===== config.mk =====
export PLATFORM = ihp-sg13g2
export DESIGN_NAME = bram_port_arbiter_flat
export DESIGN_NICKNAME = d
export VERILOG_FILES = /design/src/rtl/bram_port_arbiter_pkg.sv /design/src/rtl/bram_port_arbiter_if.sv /design/src/rtl/bram_port_arbiter_rr_grant.sv /design/src/rtl/bram_port_arbiter.sv /design/src/flat_wrapper.sv
export SDC_FILE = /design/constraint.sdc
export NUM_CORES = 1
export LEC_CHECK = 0
export BUFFER_PORTS_ARGS = -buffer_cell sg13g2_buf_2
export CAP_MARGIN = 20
export CORE_MARGIN = 20
export CORE_UTILIZATION = 54
export CTS_BUF_LIST = sg13g2_buf_8
export CTS_CLUSTER_SIZE = 5
export DETAILED_ROUTE_END_ITERATION = 7
export GPL_TIMING_DRIVEN = 0
export HOLD_SLACK_MARGIN = 0.06
export PLACE_DENSITY = 0.81
export SETUP_SLACK_MARGIN = 0.02
export SLEW_MARGIN = 30
export SYNTH_ARGS = -nofsm -noshare
export SYNTH_HDL_FRONTEND = slang
export SYNTH_SLANG_ARGS = --single-unit

===== constraint.sdc =====
create_clock -name clk -period 1.4 [get_ports clk]
set_input_delay 0.28 -clock clk [delete_from_list [all_inputs] [get_ports clk]]
set_output_delay 0.28 -clock clk [all_outputs]
set_load 0.05 [all_outputs]

===== src/rtl/bram_port_arbiter_pkg.sv =====
// ============================================================================
// Package : bram_arb_pkg
// Brief   : Shared types and helpers for the BRAM port arbiter.
// Rev     : 1.0
// ============================================================================
`default_nettype none

package bram_arb_pkg;

    typedef enum logic [0:0] {ST_CLEAR, ST_RUN} arb_state_t;

    // Round-robin successor: g+1 wrapped to 0 at n.
    function automatic int unsigned rr_next(input int unsigned g, input int unsigned n);
        return (g + 32'd1 >= n) ? 32'd0 : g + 32'd1;
    endfunction

endpackage

`default_nettype wire


===== src/rtl/bram_port_arbiter_if.sv =====
// ============================================================================
// Interface : bram_port_arbiter_if
// Brief     : Requester handshake, response and memory-port bundle.
// Rev       : 1.0
// ============================================================================
`default_nettype none

interface bram_port_arbiter_if #(
    parameter int NUM_REQ = 2,
    parameter int ADDR_W  = 7,
    parameter int DATA_W  = 1
);
    logic [NUM_REQ-1:0]        req_valid;
    logic [NUM_REQ-1:0]        req_ready;
    logic [NUM_REQ-1:0]        req_we;
    logic [NUM_REQ*ADDR_W-1:0] req_addr;
    logic [NUM_REQ*DATA_W-1:0] req_wdata;
    logic [NUM_REQ-1:0]        rsp_valid;
    logic [DATA_W-1:0]         rsp_rdata;
    logic [ADDR_W-1:0]         mem_raddr;
    logic [ADDR_W-1:0]         mem_waddr;
    logic                      mem_we;
    logic [DATA_W-1:0]         mem_din;
    logic [DATA_W-1:0]         mem_dout;
    logic                      busy;

    modport master (
        output req_valid, req_we, req_addr, req_wdata, mem_dout,
        input  req_ready, rsp_valid, rsp_rdata, mem_raddr, mem_waddr, mem_we, mem_din, busy
    );

    modport slave (
        input  req_valid, req_we, req_addr, req_wdata, mem_dout,
        output req_ready, rsp_valid, rsp_rdata, mem_raddr, mem_waddr, mem_we, mem_din, busy
    );
endinterface

`default_nettype wire


===== src/rtl/bram_port_arbiter_rr_grant.sv =====
// ============================================================================
// Module : rr_grant
// Brief  : Round-robin priority picker; search starts at i_ptr and wraps.
// Rev    : 1.0
// ============================================================================
`default_nettype none

module rr_grant
    import bram_arb_pkg::*;
#(
    parameter int NUM_REQ = 2,
    parameter int PTR_W   = 1
) (
    input  logic [NUM_REQ-1:0] i_valid,
    input  logic [PTR_W-1:0]   i_ptr,
    output logic [NUM_REQ-1:0] o_grant,
    output logic [PTR_W-1:0]   o_idx,
    output logic               o_any
);

    // First pass covers ptr..N-1, second pass the wrapped part 0..ptr-1.
    always_comb begin
        o_grant = '0;
        o_idx   = '0;
        o_any   = 1'b0;
        for (int i = 0; i < NUM_REQ; i++) begin
            if (!o_any && i_valid[i] && (PTR_W'(i) >= i_ptr)) begin
                o_grant[i] = 1'b1;
                o_idx      = PTR_W'(i);
                o_any      = 1'b1;
            end
        end
        for (int i = 0; i < NUM_REQ; i++) begin
            if (!o_any && i_valid[i]) begin
                o_grant[i] = 1'b1;
                o_idx      = PTR_W'(i);
                o_any      = 1'b1;
            end
        end
    end

endmodule

`default_nettype wire


===== src/rtl/bram_port_arbiter.sv =====
// ============================================================================
// Module : bram_port_arbiter
// Brief  : Round-robin sharing of one simple-dual-port BRAM among NUM_REQ
//          requesters. Define BRAM_ARB_CLEAR_EN for a zeroing sweep on reset.
// Rev    : 1.0
// ============================================================================
`default_nettype none

module bram_port_arbiter
    import bram_arb_pkg::*;
#(
    parameter int NUM_REQ = 2,
    parameter int ADDR_W  = 7,
    parameter int DATA_W  = 1,
    parameter int DEPTH   = 128
) (
    input  logic              clk,
    input  logic              reset,
    bram_port_arbiter_if.slave bus
);

    localparam int               c_ptr_w = $clog2(NUM_REQ);
    localparam logic [ADDR_W:0]  c_depth = (ADDR_W+1)'(DEPTH);
`ifdef BRAM_ARB_CLEAR_EN
    localparam logic [ADDR_W-1:0] c_last      = ADDR_W'(DEPTH - 1);
    localparam arb_state_t        c_rst_state = ST_CLEAR;
`else
    localparam arb_state_t        c_rst_state = ST_RUN;
`endif

    arb_state_t          r_state;
    arb_state_t          w_state_nxt;
    logic [c_ptr_w-1:0]  r_rr_ptr;
    logic [c_ptr_w-1:0]  w_gnt_idx;
    logic [NUM_REQ-1:0]  w_cand;
    logic [NUM_REQ-1:0]  w_gnt;
    logic                w_gnt_any;
    logic                w_run;
    logic                w_sel_we;
    logic                w_in_range;
    logic [ADDR_W-1:0]   w_sel_addr;
    logic [DATA_W-1:0]   w_sel_wdata;
    logic [ADDR_W-1:0]   r_raddr;
    logic [ADDR_W-1:0]   r_waddr;
    logic [DATA_W-1:0]   r_din;
    logic [ADDR_W-1:0]   w_raddr;
    logic [ADDR_W-1:0]   w_waddr;
    logic [DATA_W-1:0]   w_din;
    logic                w_we;
    logic                r_rsp_pend;
    logic                r_rsp_oor;
    logic [c_ptr_w-1:0]  r_rsp_id;
    logic [NUM_REQ-1:0]  w_rsp_valid;
`ifdef BRAM_ARB_CLEAR_EN
    logic [ADDR_W-1:0]   r_clr_cnt;
`endif

    // Nothing is granted while reset is held, so reset values hold on outputs.
    assign w_run  = (r_state == ST_RUN) && !reset;
    assign w_cand = w_run ? bus.req_valid : '0;

    rr_grant #(
        .NUM_REQ (NUM_REQ),
        .PTR_W   (c_ptr_w)
    ) u_rr_grant (
        .i_valid (w_cand),
        .i_ptr   (r_rr_ptr),
        .o_grant (w_gnt),
        .o_idx   (w_gnt_idx),
        .o_any   (w_gnt_any)
    );

    assign w_sel_addr  = bus.req_addr[int'(w_gnt_idx)*ADDR_W +: ADDR_W];
    assign w_sel_wdata = bus.req_wdata[int'(w_gnt_idx)*DATA_W +: DATA_W];
    assign w_sel_we    = bus.req_we[w_gnt_idx];
    assign w_in_range  = {1'b0, w_sel_addr} < c_depth;

    // Next state and memory-port drive; idle cycles hold the last address/data.
    always_comb begin
        w_state_nxt = r_state;
        w_we        = 1'b0;
        w_raddr     = r_raddr;
        w_waddr     = r_waddr;
        w_din       = r_din;
        case (r_state)
            ST_RUN: begin
                if (w_gnt_any) begin
                    if (w_sel_we) begin
                        w_we    = w_in_range;
                        w_waddr = w_sel_addr;
                        w_din   = w_sel_wdata;
                    end else begin
                        w_raddr = w_sel_addr;
                    end
                end
            end
`ifdef BRAM_ARB_CLEAR_EN
            ST_CLEAR: begin
                w_we    = !reset;
                w_waddr = r_clr_cnt;
                w_din   = '0;
                if (r_clr_cnt == c_last) begin
                    w_state_nxt = ST_RUN;
                end
            end
`endif
            default: w_state_nxt = ST_RUN;
        endcase
    end

    always_ff @(posedge clk) begin
        if (reset) begin
            r_state <= c_rst_state;
        end else begin
            r_state <= w_state_nxt;
        end
    end

    always_ff @(posedge clk) begin
        if (reset) begin
            r_rr_ptr   <= '0;
            r_raddr    <= '0;
            r_waddr    <= '0;
            r_din      <= '0;
            r_rsp_pend <= 1'b0;
            r_rsp_oor  <= 1'b0;
            r_rsp_id   <= '0;
        end else begin
            r_raddr    <= w_raddr;
            r_waddr    <= w_waddr;
            r_din      <= w_din;
            r_rsp_pend <= w_gnt_any && !w_sel_we;
            r_rsp_oor  <= !w_in_range;
            r_rsp_id   <= w_gnt_idx;
            if (w_gnt_any) begin
                r_rr_ptr <= c_ptr_w'(rr_next(32'(w_gnt_idx), 32'(NUM_REQ)));
            end
        end
    end

`ifdef BRAM_ARB_CLEAR_EN
    always_ff @(posedge clk) begin
        if (reset) begin
            r_clr_cnt <= '0;
        end else if (r_state == ST_CLEAR) begin
            r_clr_cnt <= r_clr_cnt + ADDR_W'(1);
        end
    end
`endif

    // A response due while reset is asserted is dropped.
    always_comb begin
        w_rsp_valid = '0;
        for (int i = 0; i < NUM_REQ; i++) begin
            w_rsp_valid[i] = r_rsp_pend && !reset && (r_rsp_id == c_ptr_w'(i));
        end
    end

    assign bus.req_ready = w_gnt;
    assign bus.rsp_valid = w_rsp_valid;
    assign bus.rsp_rdata = r_rsp_oor ? '0 : bus.mem_dout;
    assign bus.mem_raddr = w_raddr;
    assign bus.mem_waddr = w_waddr;
    assign bus.mem_we    = w_we;
    assign bus.mem_din   = w_din;
    assign bus.busy      = (r_state == ST_CLEAR) || r_rsp_pend;

endmodule

`default_nettype wire


===== src/flat_wrapper.sv =====
// flat-port wrapper written by rule: the top's interface ports become plain ports
module bram_port_arbiter_flat import bram_arb_pkg::*;
#(
    parameter int NUM_REQ = 2,
    parameter int ADDR_W  = 7,
    parameter int DATA_W  = 1,
    parameter int DEPTH   = 128
)
  (clk, reset, bus_req_valid, bus_req_we, bus_req_addr, bus_req_wdata, bus_mem_dout, bus_req_ready, bus_rsp_valid, bus_rsp_rdata, bus_mem_raddr, bus_mem_waddr, bus_mem_we, bus_mem_din, bus_busy);
  bram_port_arbiter_if #(.NUM_REQ(NUM_REQ), .ADDR_W(ADDR_W), .DATA_W(DATA_W)) bus_i ();
  input  logic clk;
  input  logic reset;
  input wire logic [$bits(bus_i.req_valid)-1:0] bus_req_valid;
  input wire logic [$bits(bus_i.req_we)-1:0] bus_req_we;
  input wire logic [$bits(bus_i.req_addr)-1:0] bus_req_addr;
  input wire logic [$bits(bus_i.req_wdata)-1:0] bus_req_wdata;
  input wire logic [$bits(bus_i.mem_dout)-1:0] bus_mem_dout;
  output wire logic [$bits(bus_i.req_ready)-1:0] bus_req_ready;
  output wire logic [$bits(bus_i.rsp_valid)-1:0] bus_rsp_valid;
  output wire logic [$bits(bus_i.rsp_rdata)-1:0] bus_rsp_rdata;
  output wire logic [$bits(bus_i.mem_raddr)-1:0] bus_mem_raddr;
  output wire logic [$bits(bus_i.mem_waddr)-1:0] bus_mem_waddr;
  output wire logic [$bits(bus_i.mem_we)-1:0] bus_mem_we;
  output wire logic [$bits(bus_i.mem_din)-1:0] bus_mem_din;
  output wire logic [$bits(bus_i.busy)-1:0] bus_busy;
  assign bus_i.req_valid = bus_req_valid;
  assign bus_i.req_we = bus_req_we;
  assign bus_i.req_addr = bus_req_addr;
  assign bus_i.req_wdata = bus_req_wdata;
  assign bus_i.mem_dout = bus_mem_dout;
  assign bus_req_ready = bus_i.req_ready;
  assign bus_rsp_valid = bus_i.rsp_valid;
  assign bus_rsp_rdata = bus_i.rsp_rdata;
  assign bus_mem_raddr = bus_i.mem_raddr;
  assign bus_mem_waddr = bus_i.mem_waddr;
  assign bus_mem_we = bus_i.mem_we;
  assign bus_mem_din = bus_i.mem_din;
  assign bus_busy = bus_i.busy;
  bram_port_arbiter #(.NUM_REQ(NUM_REQ), .ADDR_W(ADDR_W), .DATA_W(DATA_W), .DEPTH(DEPTH)) u_core (.clk(clk), .reset(reset), .bus(bus_i));
endmodule

After elaboration in Yosys (flattened, before gate mapping) --
Index checks and enable logic that the tools add are counted. Widths: inputs -> output; s select.
Storage, ports and cells: bits in registers 18, bits in latches 0, bits in writable memories 0, ROM bits 0, input bits 23, output and inout port bits 22, word-level logic and storage cells 48, memories kept 0
Operators by class: add/sub/neg operators 1, multiply operators 1, divide/modulo/power cells 0, magnitude comparators 3, equal/unequal tests 0, shifts and indexed selects 2, mux-type cells 21, bitwise operators 1, reduce and logical (&&, ||, !) cells 13
Operator list (count):
- $shiftx 14x32->7 | 1
- $mux 7 | 4
- $mux 1 | 16
- $logic_and 1x1->1 | 8
- $logic_not 1->1 | 5
- $mul 1x3->4 const B | 1
- $add 1x1->2 const B | 1
- $ge 2x2->1 const B | 1
- $lt 1x2->1 const B | 1
- $mux 2 | 1
- $shiftx 2x2->1 | 1
- $ge 1x1->1 const A | 1
- $not 1->1 | 1

Depth between registers and ports, before layout --
Gate-level depths: netlist of run 1.
word-level depth 16, gate-level depth with buffers 6, gate-level depth less buffers 5

Hierarchy --
A second synthesis of run 1 with hierarchy kept.
Second synthesis, totals: cells, all modules 109, area, all modules 2079.3 um^2
By module, submodules not included:
- bram_port_arbiter | instances 1, cells an instance 103, area an instance 2030.3 um^2, sequential area each 881.8 um^2
- rr_grant | instances 1, cells an instance 6, area an instance 49.0 um^2, sequential area each 0.0 um^2

Worst setup path after synthesis of run 1 --
Ideal clock, no wire load.
path kind input to output, start point in bus_req_valid[1], end point out bus_mem_din, data arrival time 1.226 ns, data required time 1.120 ns, setup slack -0.106 ns, cell stages on the path 6, cell sequence nor2b_1 and2_1 buf_8 buf_16 mux2_2 o21ai_1
On the way: longest elaborated chain between the ends 13, elaborated cells between the ends (all ways) 17, classes of those cells shift (1); mux (11); reduce/logical (5)
RTL lines:
- from (decl) | line flat_wrapper.sv:13 | input wire logic [$bits(bus_i.req_valid)-1:0] bus_req_valid;
- $mux 2 (*) | line bram_port_arbiter.sv:60 | assign w_cand = w_run ? bus.req_valid : '0;
- $logic_and 1x1->1 | line bram_port_arbiter_rr_grant.sv:27 | if (!o_any && i_valid[i] && (PTR_W'(i) >= i_ptr)) begin
- $mux 1 | line bram_port_arbiter_rr_grant.sv:27
- $logic_not 1->1 | line bram_port_arbiter_rr_grant.sv:34 | if (!o_any && i_valid[i]) begin
- $logic_and 1x1->1 | line bram_port_arbiter_rr_grant.sv:34
- $mux 1 | line bram_port_arbiter_rr_grant.sv:34
- $logic_not 1->1 | line bram_port_arbiter_rr_grant.sv:34
- $logic_and 1x1->1 | line bram_port_arbiter_rr_grant.sv:34
- $mux 1 (*) | line bram_port_arbiter_rr_grant.sv:34
- net u_core.u_rr_grant.o_idx | line bram_port_arbiter_rr_grant.sv:17 | output logic [PTR_W-1:0] o_idx,
- $mux 1 (not written as such) (2 in a row) | line bram_port_arbiter.sv:75 | assign w_sel_we = bus.req_we[w_gnt_idx];
- $mux 1 (*) | line bram_port_arbiter.sv:88 | if (w_sel_we) begin
- $mux 1 (*) | line bram_port_arbiter.sv:87 | if (w_gnt_any) begin
- to (decl) | line flat_wrapper.sv:24 | output wire logic [$bits(bus_i.mem_din)-1:0] bus_mem_din;
The timed path passes the listed nets; every way through them passes the cells marked *. The select of a mux whose other input is x is not followed.

Worst setup path after layout of run 1 --
start point reg u_core.r_rr_ptr, end point out bus_mem_raddr[1]
On the way: longest elaborated chain between the ends 16, elaborated cells between the ends (all ways) 21, classes of those cells mul (1); order compare (1); shift (1); mux (11); reduce/logical (7)
RTL lines:
- from (decl) | line bram_port_arbiter.sv:33 | logic [c_ptr_w-1:0] r_rr_ptr;
- from (signal assigned) | line bram_port_arbiter.sv:136 | r_rr_ptr <= c_ptr_w'(rr_next(32'(w_gnt_idx), 32'(NUM_REQ)));
- $ge 1x1->1 (*) | line bram_port_arbiter_rr_grant.sv:27
- $logic_and 1x1->1 (*) | line bram_port_arbiter_rr_grant.sv:27
- $mux 1 (*) | line bram_port_arbiter_rr_grant.sv:27
- $logic_not 1->1 | line bram_port_arbiter_rr_grant.sv:27
- $logic_and 1x1->1 | line bram_port_arbiter_rr_grant.sv:27
- $mux 1 | line bram_port_arbiter_rr_grant.sv:27
- $logic_not 1->1 | line bram_port_arbiter_rr_grant.sv:34
- $logic_and 1x1->1 | line bram_port_arbiter_rr_grant.sv:34
- $mux 1 | line bram_port_arbiter_rr_grant.sv:34
- $logic_not 1->1 | line bram_port_arbiter_rr_grant.sv:34
- $logic_and 1x1->1 | line bram_port_arbiter_rr_grant.sv:34
- $mux 1 | line bram_port_arbiter_rr_grant.sv:34
- $mul 1x3->4 or $mux 1 (tied branches) | line bram_port_arbiter.sv:73, bram_port_arbiter.sv:75
- $shiftx 14x32->7 or $mux 1 (tied branches) | line bram_port_arbiter.sv:73, bram_port_arbiter.sv:75
- $mux 7 | line bram_port_arbiter.sv:88
- $mux 7 (*) | line bram_port_arbiter.sv:87
- to (decl) | line flat_wrapper.sv:21 | output wire logic [$bits(bus_i.mem_raddr)-1:0] bus_mem_raddr;
Every way passes the cells marked *; elsewhere a longest branch is shown, timed or not. The select of a mux whose other input is x is not followed.

==> flow_metrics.env, run 1 <==
export IMPL_synth_compound_area_share_pct=16.9
export IMPL_synth_area_um2=2330
export IMPL_synth_cells=147
export IMPL_firstDrtPassIters=4
export IMPL_finalSetupViolCount=15
export IMPL_p_per_area_nw_per_um2=479
export IMPL_ctsHoldBuffers=0
export IMPL_relSlewSlack_pct=83.0
export IMPL_violations="setup timing"
export IMPL_critPathRequiredTime_ns=1.12
export IMPL_die_x_um=106
export IMPL_drtAntennaViolNets=0
export IMPL_via_per_inst=5.51
export IMPL_cts_sinks=18
export IMPL_r2r_worst_path_cells=7
export IMPL_critPathKind="register to primary output"
export IMPL_hold_slack_ns=0.356
export IMPL_htreeDepth=2
export IMPL_drv_fanout=0
export IMPL_maxClockFrequency_mhz=683
export IMPL_synthTopCellsByArea="dfrbpq_1, mux2_2, mux2_1"
export IMPL_drt_iter0_markers=118
export IMPL_vias=1289
export IMPL_clock_skew_ns=0.00261
export IMPL_rsz0062_at_grt="true"
export IMPL_cts_max_path_buffers=2
export IMPL_sequentialPowerShare_pct=45.8
export IMPL_synthMuxAreaShare_pct=23.7
export IMPL_dpl_hpwl_um=3970
export IMPL_final_util_pct=88.1
export IMPL_clock_latency_ns=0.14
export IMPL_num_antenna_cells=0
export IMPL_grt_pass1_wl_um=9340
export IMPL_worstHoldPathType="register to register"
export IMPL_synth_xor_area_share_pct=0
export IMPL_startpoint_type="register"
export IMPL_fin_ws_ns=-0.0647
export IMPL_p_sw_uw=409
export IMPL_hold_viol=0
export IMPL_synth_top_area_share_pct=37.9
export IMPL_ioPinCount=45
export IMPL_path_clk_slew_ns=0.03
export IMPL_yosysWarnings=1
export IMPL_drive_above_1_share_pct=34.2
export IMPL_timing_final_crit_share_pct=105
export IMPL_track_usage_pct=8.02
export IMPL_combPwrFrac_pct=29.0
export IMPL_clockPowerShare_pct=25.2
export IMPL_cts_root_buf="buf_8"
export IMPL_cts_tree="done"
export IMPL_hp_start="u_core.r_raddr[6]"
export IMPL_finalCriticalPeriod_ns=1.46
export IMPL_ys_types=23
export IMPL_yosysTopAreaCell="dfrbpq_1"
export IMPL_routedWlPerCell_um=26.1
export IMPL_syn_avg_cell_area_um2=15.8
export IMPL_leakagePower_uw=0.0714
export IMPL_synth_simple_gate_area_share_pct=7.02
export IMPL_cap_viol_max_count=0
export IMPL_regToRegEndpoint="u_core.r_raddr[4]"
export IMPL_die_area_um2=11200
export IMPL_crit_fanout=4
export IMPL_crit_path_end_kind="primary output"
export IMPL_r2r_slack_ns=0.27
export IMPL_status="finished, violations left"
export IMPL_start_util_pct=59.0
export IMPL_synth_seq_cells=18
export IMPL_synth_comb_area_leader="multiplexers"
export IMPL_intPower_uw=1260
export IMPL_grt_max_degree=9
export IMPL_tightest_slew_ns=0.427
export IMPL_wl_um=6110
export IMPL_place_congestion=0.531
export IMPL_vdd_ir_drop_worst_v=0.00462
export IMPL_syn2layout_area_growth_pct=49.4
export IMPL_nets=257
export IMPL_sw_frac_of_total_pct=24.5
export IMPL_final_max_slew_viol_count=0
export IMPL_taps=0
export IMPL_worstPathArrival_ns=1.18
export IMPL_drc=0
export IMPL_die_h_um=106
export IMPL_place_area_um2=2870
export IMPL_core_um2=3950
export IMPL_r2r_start="u_core.r_rr_ptr"
export IMPL_antenna_found_initial=0
export IMPL_fin_area_um2=3480
export IMPL_rows=16
export IMPL_numPortBuffers=43
export IMPL_setup_tns_ns=-0.560
export IMPL_min_to="u_core.r_raddr[6]"
export IMPL_grt_pass1_vias=1331
export IMPL_gr_total_overflow=0
export IMPL_numCtsBuffers=5
export IMPL_seq_area_frac_synth_pct=37.9
export IMPL_hold_path_depth=3
## registers in the layout (all words and copies together) (netlist names)
register and flops:
u_core.r_rsp_pend 1, u_core.r_rsp_id 1, u_core.r_din 1, u_core.r_rr_ptr 1, u_core.r_raddr 7, u_core.r_waddr 7
## layout by cell type, fill, tap and decap left out, drive strengths merged, types with 2 or more instances in the layout
cell    Yosys  final
a21o       15     15
a21oi      16     16
a22oi       2      2
and2        4      4
buf         9     77
dfrbpq     18     18
inv        35     37
mux2       29     29
nand2       4      4
nand2b      2      2
nor2        2      2
nor2b       3      3
nor3        2      2
o21ai       4      4
tiehi       1     18
## metal layers
metal   vias up  global-route usage, %  routed length [µm]
Metal1      644                      -                   -
Metal5        -                      0                   0
Metal4        0                      0                 285
Metal2      598                   22.0                3460
Metal3       47                   11.5                2360
## synth_stat cells, drive strengths merged
master  instances
a21oi          16
or2             1
inv            35
tiehi           1
o21ai           4
and2            4
mux2           29
nand2b          2
a22oi           2
nor2            2
dfrbpq         18
nor2b           3
a21o           15
nand2           4
buf             9
nor3            2
## worst max-delay path: stages, from the launching register on
cell and delay [ns]:
dfrbpq_2 0.18, nand2b_2 0.13, buf_2 0.10, a22oi_1 0.10, buf_4 0.13, nor2_2 0.05
buf_8 0.09, mux2_1 0.16, buf_8 0.10
## kinds of logic (layout without fill, tap and decap cells)
group | Yosys count | count (layout)
and+or+nand+nor | 18 | 18
buffers and inverters | 44 | 114
DFF | 18 | 18
other | 1 | 18
AOI/OAI and AO/OA | 37 | 37
muxes | 29 | 29
## power by group through the flow
stage | registers (µW) | logic [µW] | clock network [µW]
after floorplan | 766 | 258 | 0
after global placement | 765 | 352 | 0
after detailed placement | 767 | 362 | 0
after CTS | 763 | 476 | 421
after global routing | 767 | 511 | 454
final | 764 | 484 | 420
## through the flow
stage / cells / total power (µW) / worst slack, ns
4_1_cts: 231 / 1660 / -0.0665
3_3_place_gp: 207 / 1120 / -0.110
5_1_grt: 234 / 1730 / -0.120
6_report: 234 / 1670 / -0.0647
3_5_place_dp: 211 / 1130 / -0.358
2_1_floorplan: 164 / 1020 / -0.0931
## worst max path at each step
| stage | start | end | depth (start not counted) |
|---|---|---|---|
| after floorplan | bus_req_valid[1] | bus_mem_din | 6 |
| after global placement | bus_req_valid[1] | bus_mem_raddr[4] | 7 |
| after detailed placement | bus_req_valid[1] | bus_mem_raddr[4] | 9 |
| after CTS | u_core.r_rr_ptr | bus_mem_din | 8 |
| after global routing | u_core.r_rr_ptr | bus_mem_waddr[3] | 8 |
| final | u_core.r_rr_ptr | bus_mem_raddr[1] | 8 |
## timing repair
item,CTS,global route
resized for setup,46,3
pin swaps,7,4
setup buffers,13,5
hold endpoints to repair,0,0
setup endpoints to repair,17,17
## layout make-up
type | count | area (µm²)
Buffer | 9 | 134
Clock buffer | 5 | 118
Clock inverter | 2 | 10.9
Fill cell | 117 | 470
Inverter | 35 | 203
Multi-Input combinational cell | 84 | 1120
Sequential cell | 18 | 884
Tie cell | 18 | 131
Timing Repair Buffer | 63 | 880
(Power assumes the default switching activity.)
==> inputs of run 2 (changes only) <==
--- a/config.mk
+++ b/config.mk
@@ -16,6 +16,7 @@
 export HOLD_SLACK_MARGIN = 0.06
 export PLACE_DENSITY = 0.81
 export SETUP_SLACK_MARGIN = 0.02
+export SKIP_LAST_GASP = 1
 export SLEW_MARGIN = 30
 export SYNTH_ARGS = -nofsm -noshare
 export SYNTH_HDL_FRONTEND = slang
==> constraint.sdc (replaced) <==
create_clock -name clk -period 1.4 [get_ports clk]
set_input_delay 0.07 -clock clk [delete_from_list [all_inputs] [get_ports clk]]
set_output_delay 0.07 -clock clk [all_outputs]
set_load 0.05 [all_outputs]
==> flow_metrics.env, run 2 (synthesis results as in run 1) <==
export IMPL_r2r_start="u_core.r_rr_ptr"
export IMPL_setup_tns_ns=0
export IMPL_p_per_area_nw_per_um2=499
export IMPL_relSlewSlack_pct=84.1
export IMPL_clock_latency_ns=0.14
export IMPL_r2r_worst_path_cells=7
export IMPL_num_antenna_cells=0
export IMPL_via_per_inst=5.22
export IMPL_finalSetupViolCount=0
export IMPL_crit_fanout=8
export IMPL_routedWlPerCell_um=23.2
export IMPL_htreeDepth=2
export IMPL_cts_root_buf="buf_8"
export IMPL_cts_sinks=18
export IMPL_tightest_slew_ns=0.398
export IMPL_crit_path_end_kind="primary output"
export IMPL_total_power_uw=1570
export IMPL_regToRegEndpoint="u_core.r_waddr[3]"
export IMPL_start_util_pct=59.0
export IMPL_cap_viol_max_count=0
export IMPL_final_max_slew_viol_count=0
export IMPL_cpMostUsedCell="buf_8"
export IMPL_grt_pass1_vias=1180
export IMPL_firstDrtPassIters=4
export IMPL_top_regs="u_core.r_raddr: 7 flops, u_core.r_waddr: 7 flops"
export IMPL_gr_total_overflow=0
export IMPL_worstPathArrival_ns=1.24
export IMPL_grt_pass1_wl_um=7800
export IMPL_critPathSlowestCell="dfrbpq_2"
export IMPL_clock_skew_ns=0.00151
export IMPL_track_usage_pct=6.60
export IMPL_maxClockFrequency_mhz=764
export IMPL_final_util_pct=79.6
export IMPL_hold_slack_ns=0.172
export IMPL_critPathRequiredTime_ns=1.33
export IMPL_leakagePower_uw=0.0773
export IMPL_crit_path_start="u_core.r_rr_ptr"
export IMPL_nets=246
export IMPL_wl_um=5180
export IMPL_ioPinCount=45
export IMPL_rsz0062_at_grt="false"
export IMPL_dpl_hpwl_um=3990
export IMPL_cts_max_path_buffers=2
export IMPL_critPathKind="register to primary output"
export IMPL_antenna_found_initial=0
export IMPL_crit_end="bus_mem_din"
export IMPL_core_um2=3950
export IMPL_crit_chain="nand2b_2, and2_1, buf_8, buf_16, buf_8, mux2_2, o21ai_1, buf_4"
export IMPL_place_congestion=0.518
export IMPL_numCtsBuffers=5
export IMPL_worstHoldPathType="input port to register"
export IMPL_finalCriticalPeriod_ns=1.31
export IMPL_path_clk_slew_ns=0.03
export IMPL_cts_tree="done"
export IMPL_drc=0
export IMPL_drt_iter0_markers=73
export IMPL_timing_final_crit_share_pct=93.5
export IMPL_path_delay_family="buffers and inverters"
export IMPL_numPortBuffers=43
export IMPL_status="completed"
export IMPL_rows=16
export IMPL_r2r_slack_ns=0.32
export IMPL_vias=1163
export IMPL_most_common_layout_cells="inv_1, buf_2, tiehi"
export IMPL_hold_viol=0
export IMPL_startpoint_type="register"
export IMPL_syn2layout_area_growth_pct=35.1
export IMPL_vdd_ir_drop_worst_v=0.00283
export IMPL_drtAntennaViolNets=0
export IMPL_taps=0
export IMPL_cp_depth=8
export IMPL_drv_fanout=0
export IMPL_die_x_um=106
export IMPL_critical_path_buf_inv_count=4
export IMPL_drive_above_1_share_pct=33.2
export IMPL_die_area_um2=11200
export IMPL_final_common_cell="inv_1"
export IMPL_slowest_delay_ns=0.19
export IMPL_grt_max_degree=9
export IMPL_die_h_um=106
==> run 2: cell count changes in the layout (fill, tap and decap cells not counted), sizes merged <==
cell	change
buf	-11
==> run 2: how the worst min path moves through the flow <==
| stage | cells past startpoint | slack (ns) | startpoint | endpoint |
|---|---|---|---|---|
| final | 3 | 0.17 | reset | u_core.r_rsp_id |
| after detailed placement | 3 | 0.31 | reset | u_core.r_rsp_id |
| after CTS | 3 | 0.16 | reset | u_core.r_rsp_id |
| after global routing | 3 | 0.17 | reset | u_core.r_rsp_id |
| after global placement | 2 | 0.30 | u_core.r_rr_ptr | u_core.r_rr_ptr |
| after floorplan | 1 | 0.18 | reset | u_core.r_rsp_pend |
==> run 2: cell type report <==
cell class / count / area, µm²
Buffer: 9 / 134
Sequential cell: 18 / 884
Clock inverter: 2 / 10.9
Clock buffer: 5 / 118
Multi-Input combinational cell: 84 / 1110
Fill cell: 166 / 804
Timing Repair Buffer: 52 / 562
Tie cell: 18 / 131
Inverter: 35 / 196
==> run 2: stage by stage <==
step / instance area [µm²] / setup slack [ns] / instances
global placement: 2840 / 0.279 / 207
detailed placement: 2870 / -0.00754 / 211
global route: 3140 / 0.0232 / 223
finish: 3140 / 0.0909 / 223
floorplan: 2450 / 0.199 / 164
CTS: 3060 / 0.0409 / 222
==> run 2: worst min-delay path, delay by kind of cell <==
family | cells | cell delay, ns
simple gates | 2 | 0.12
buf+inv | 1 | 0.08
==> run 2: report_power, final <==
| part | total (µW) | internal, µW | switching (µW) |
|---|---|---|---|
| Clock | 408 | 267 | 141 |
| Sequential | 763 | 750 | 13.7 |
| Combinational | 398 | 177 | 220 |
| Total | 1570 | 1190 | 375 |
==> run 2: layer usage <==
layer	share of wire, %	wire, µm	global-route usage [%]
Metal2	56	2890	18.1
Metal3	41	2100	9.49
Metal4	3.7	191	0
Metal5	0	0	0
==> run 2: repair_timing <==
item,in CTS,in global routing
hold buffers,0,0
pin swaps,0,2
setup buffers,4,1
gates cloned,0,0
setup endpoints to repair,9,12
gates resized for setup,7,10
==> inputs of run 3 (changes only) <==
--- a/config.mk
+++ b/config.mk
@@ -7,14 +7,14 @@
 export LEC_CHECK = 0
 export BUFFER_PORTS_ARGS = -buffer_cell sg13g2_buf_2
 export CAP_MARGIN = 20
+export CORE_ASPECT_RATIO = 1.5
 export CORE_MARGIN = 20
-export CORE_UTILIZATION = 54
-export CTS_BUF_LIST = sg13g2_buf_8
+export CORE_UTILIZATION = 40
 export CTS_CLUSTER_SIZE = 5
 export DETAILED_ROUTE_END_ITERATION = 7
 export GPL_TIMING_DRIVEN = 0
 export HOLD_SLACK_MARGIN = 0.06
-export PLACE_DENSITY = 0.81
+export PLACE_DENSITY = 0.62
 export SETUP_SLACK_MARGIN = 0.02
 export SKIP_LAST_GASP = 1
 export SLEW_MARGIN = 30
==> flow_metrics.env, run 3 (synthesis results as in run 1) <==
export IMPL_status="completed"
export IMPL_cts_max_path_buffers=2
export IMPL_rsz0062_at_grt="true"
export IMPL_nets=254
export IMPL_multiInputGateArea_um2=1110
export IMPL_timing_final_crit_share_pct=98.2
export IMPL_taps=0
export IMPL_track_usage_pct=5.68
export IMPL_grt_pass1_wl_um=8110
export IMPL_relSlewSlack_pct=81.8
export IMPL_clock_latency_ns=0.19
export IMPL_fin_ws_ns=0.0258
export IMPL_leakagePower_uw=0.170
export IMPL_drv_fanout=0
export IMPL_worstHoldPathType="input port to register"
export IMPL_start_util_pct=41.4
export IMPL_top_regs="u_core.r_raddr: 7 flops, u_core.r_waddr: 7 flops"
export IMPL_clock_skew_ns=0.00120
export IMPL_seq_area_um2=884
export IMPL_worstPathArrival_ns=1.30
export IMPL_critPathKind="register to primary output"
export IMPL_ioPinCount=45
export IMPL_drive_above_1_share_pct=32.5
export IMPL_maxClockFrequency_mhz=728
export IMPL_place_area_um2=2870
export IMPL_finalSetupViolCount=0
export IMPL_pre_cts_slack_ns=-0.0304
export IMPL_crit_fanout=8
export IMPL_p_per_area_nw_per_um2=446
export IMPL_routedWlPerCell_um=23.1
export IMPL_most_common_layout_cells="inv_1, buf_2, buf_1, tiehi, dfrbpq_1"
export IMPL_syn2layout_area_growth_pct=40.3
export IMPL_grt_pass1_vias=1236
export IMPL_cap_viol_max_count=0
export IMPL_via_per_inst=5.07
export IMPL_htreeDepth=2
export IMPL_final_cells=231
export IMPL_numPortBuffers=43
export IMPL_die_area_um2=13600
export IMPL_vias=1171
export IMPL_tightest_slew_ns=0.457
export IMPL_wl_um=5340
export IMPL_hold_viol=0
export IMPL_vdd_ir_drop_worst_v=0.00275
export IMPL_drt_iter0_markers=61
export IMPL_final_max_slew_viol_count=0
export IMPL_numCtsBuffers=5
export IMPL_placedCellCount=211
export IMPL_cts_tree="done"
export IMPL_startpoint_type="register"
export IMPL_setup_tns_ns=0
export IMPL_place_congestion=0.515
export IMPL_grt_max_degree=9
export IMPL_die_x_um=102
export IMPL_fin_area_um2=3270
export IMPL_core_um2=5620
export IMPL_path_clk_slew_ns=0.04
export IMPL_cts_root_buf="buf_4"
export IMPL_crit_path_end_kind="primary output"
export IMPL_fill_cells=318
export IMPL_finalCriticalPeriod_ns=1.37
export IMPL_drc=0
export IMPL_num_antenna_cells=0
export IMPL_firstDrtPassIters=4
export IMPL_final_common_cell="inv_1"
export IMPL_cts_sinks=18
export IMPL_gr_total_overflow=0
export IMPL_dpl_hpwl_um=4010
export IMPL_antenna_found_initial=0
export IMPL_critPathRequiredTime_ns=1.33
export IMPL_rows=24
export IMPL_drtAntennaViolNets=0
export IMPL_die_h_um=133
[run 3: repair_timing]
item	CTS	global route
pin swaps	1	4
endpoints found under the setup margin	17	15
gates resized for setup	12	17
hold buffers	0	0
setup buffers	3	10
[run 3: path summary, 6_finish.rpt]
| check | start | depth (start not counted) | slack (ns) | to |
|---|---|---|---|---|
| worst min register to register | u_core.r_rr_ptr | 2 | 0.32 | u_core.r_rr_ptr |
| worst min-delay path | bus_req_valid[1] | 3 | 0.11 | u_core.r_rr_ptr |
| worst max register to register | u_core.r_rr_ptr | 8 | 0.24 | u_core.r_raddr[3] |
| worst max-delay path | u_core.r_rr_ptr | 8 | 0.03 | bus_mem_din |
[run 3: per-stage QoR]
stage	utilization, %	hold slack [ns]	power, µW
after global placement	50.6	0.303	1120
after CTS	54.1	0.113	1410
after floorplan	-	0.177	1020
after global routing	58.1	0.123	1510
final	58.1	0.112	1460
after detailed placement	51.1	0.316	1130
[run 3: final cells by class]
type	instances	area share, %
plain buffers	9	4.11
clock buffers	5	2.22
clock inverters	2	0.333
inverters	35	6.22
multi-input cells	84	33.9
flip-flops and latches	18	27.1
tie cells	18	4.00
repair buffers	60	22.1
[run 3: where the power goes]
| part | internal, µW | switching, µW |
|---|---|---|
| logic | 206 | 223 |
| registers | 747 | 14.2 |
| clock network | 136 | 130 |
[run 3: worst max-delay path, stage by stage, from the launching register on]
cell	delay (ns)
dfrbpq_2	0.20
nand2b_2	0.11
a22oi_1	0.07
buf_4	0.10
buf_8	0.08
or2_2	0.17
buf_1	0.09
o21ai_1	0.12
buf_4	0.16
[run 3: per-layer routing]
layer | routed length (µm) | vias up | GRT usage, %
Metal4 | 84 | 0 | 0
Metal1 | - | 641 | -
Metal5 | 0 | - | 0
Metal3 | 2020 | 20 | 7.85
Metal2 | 3230 | 510 | 16.1
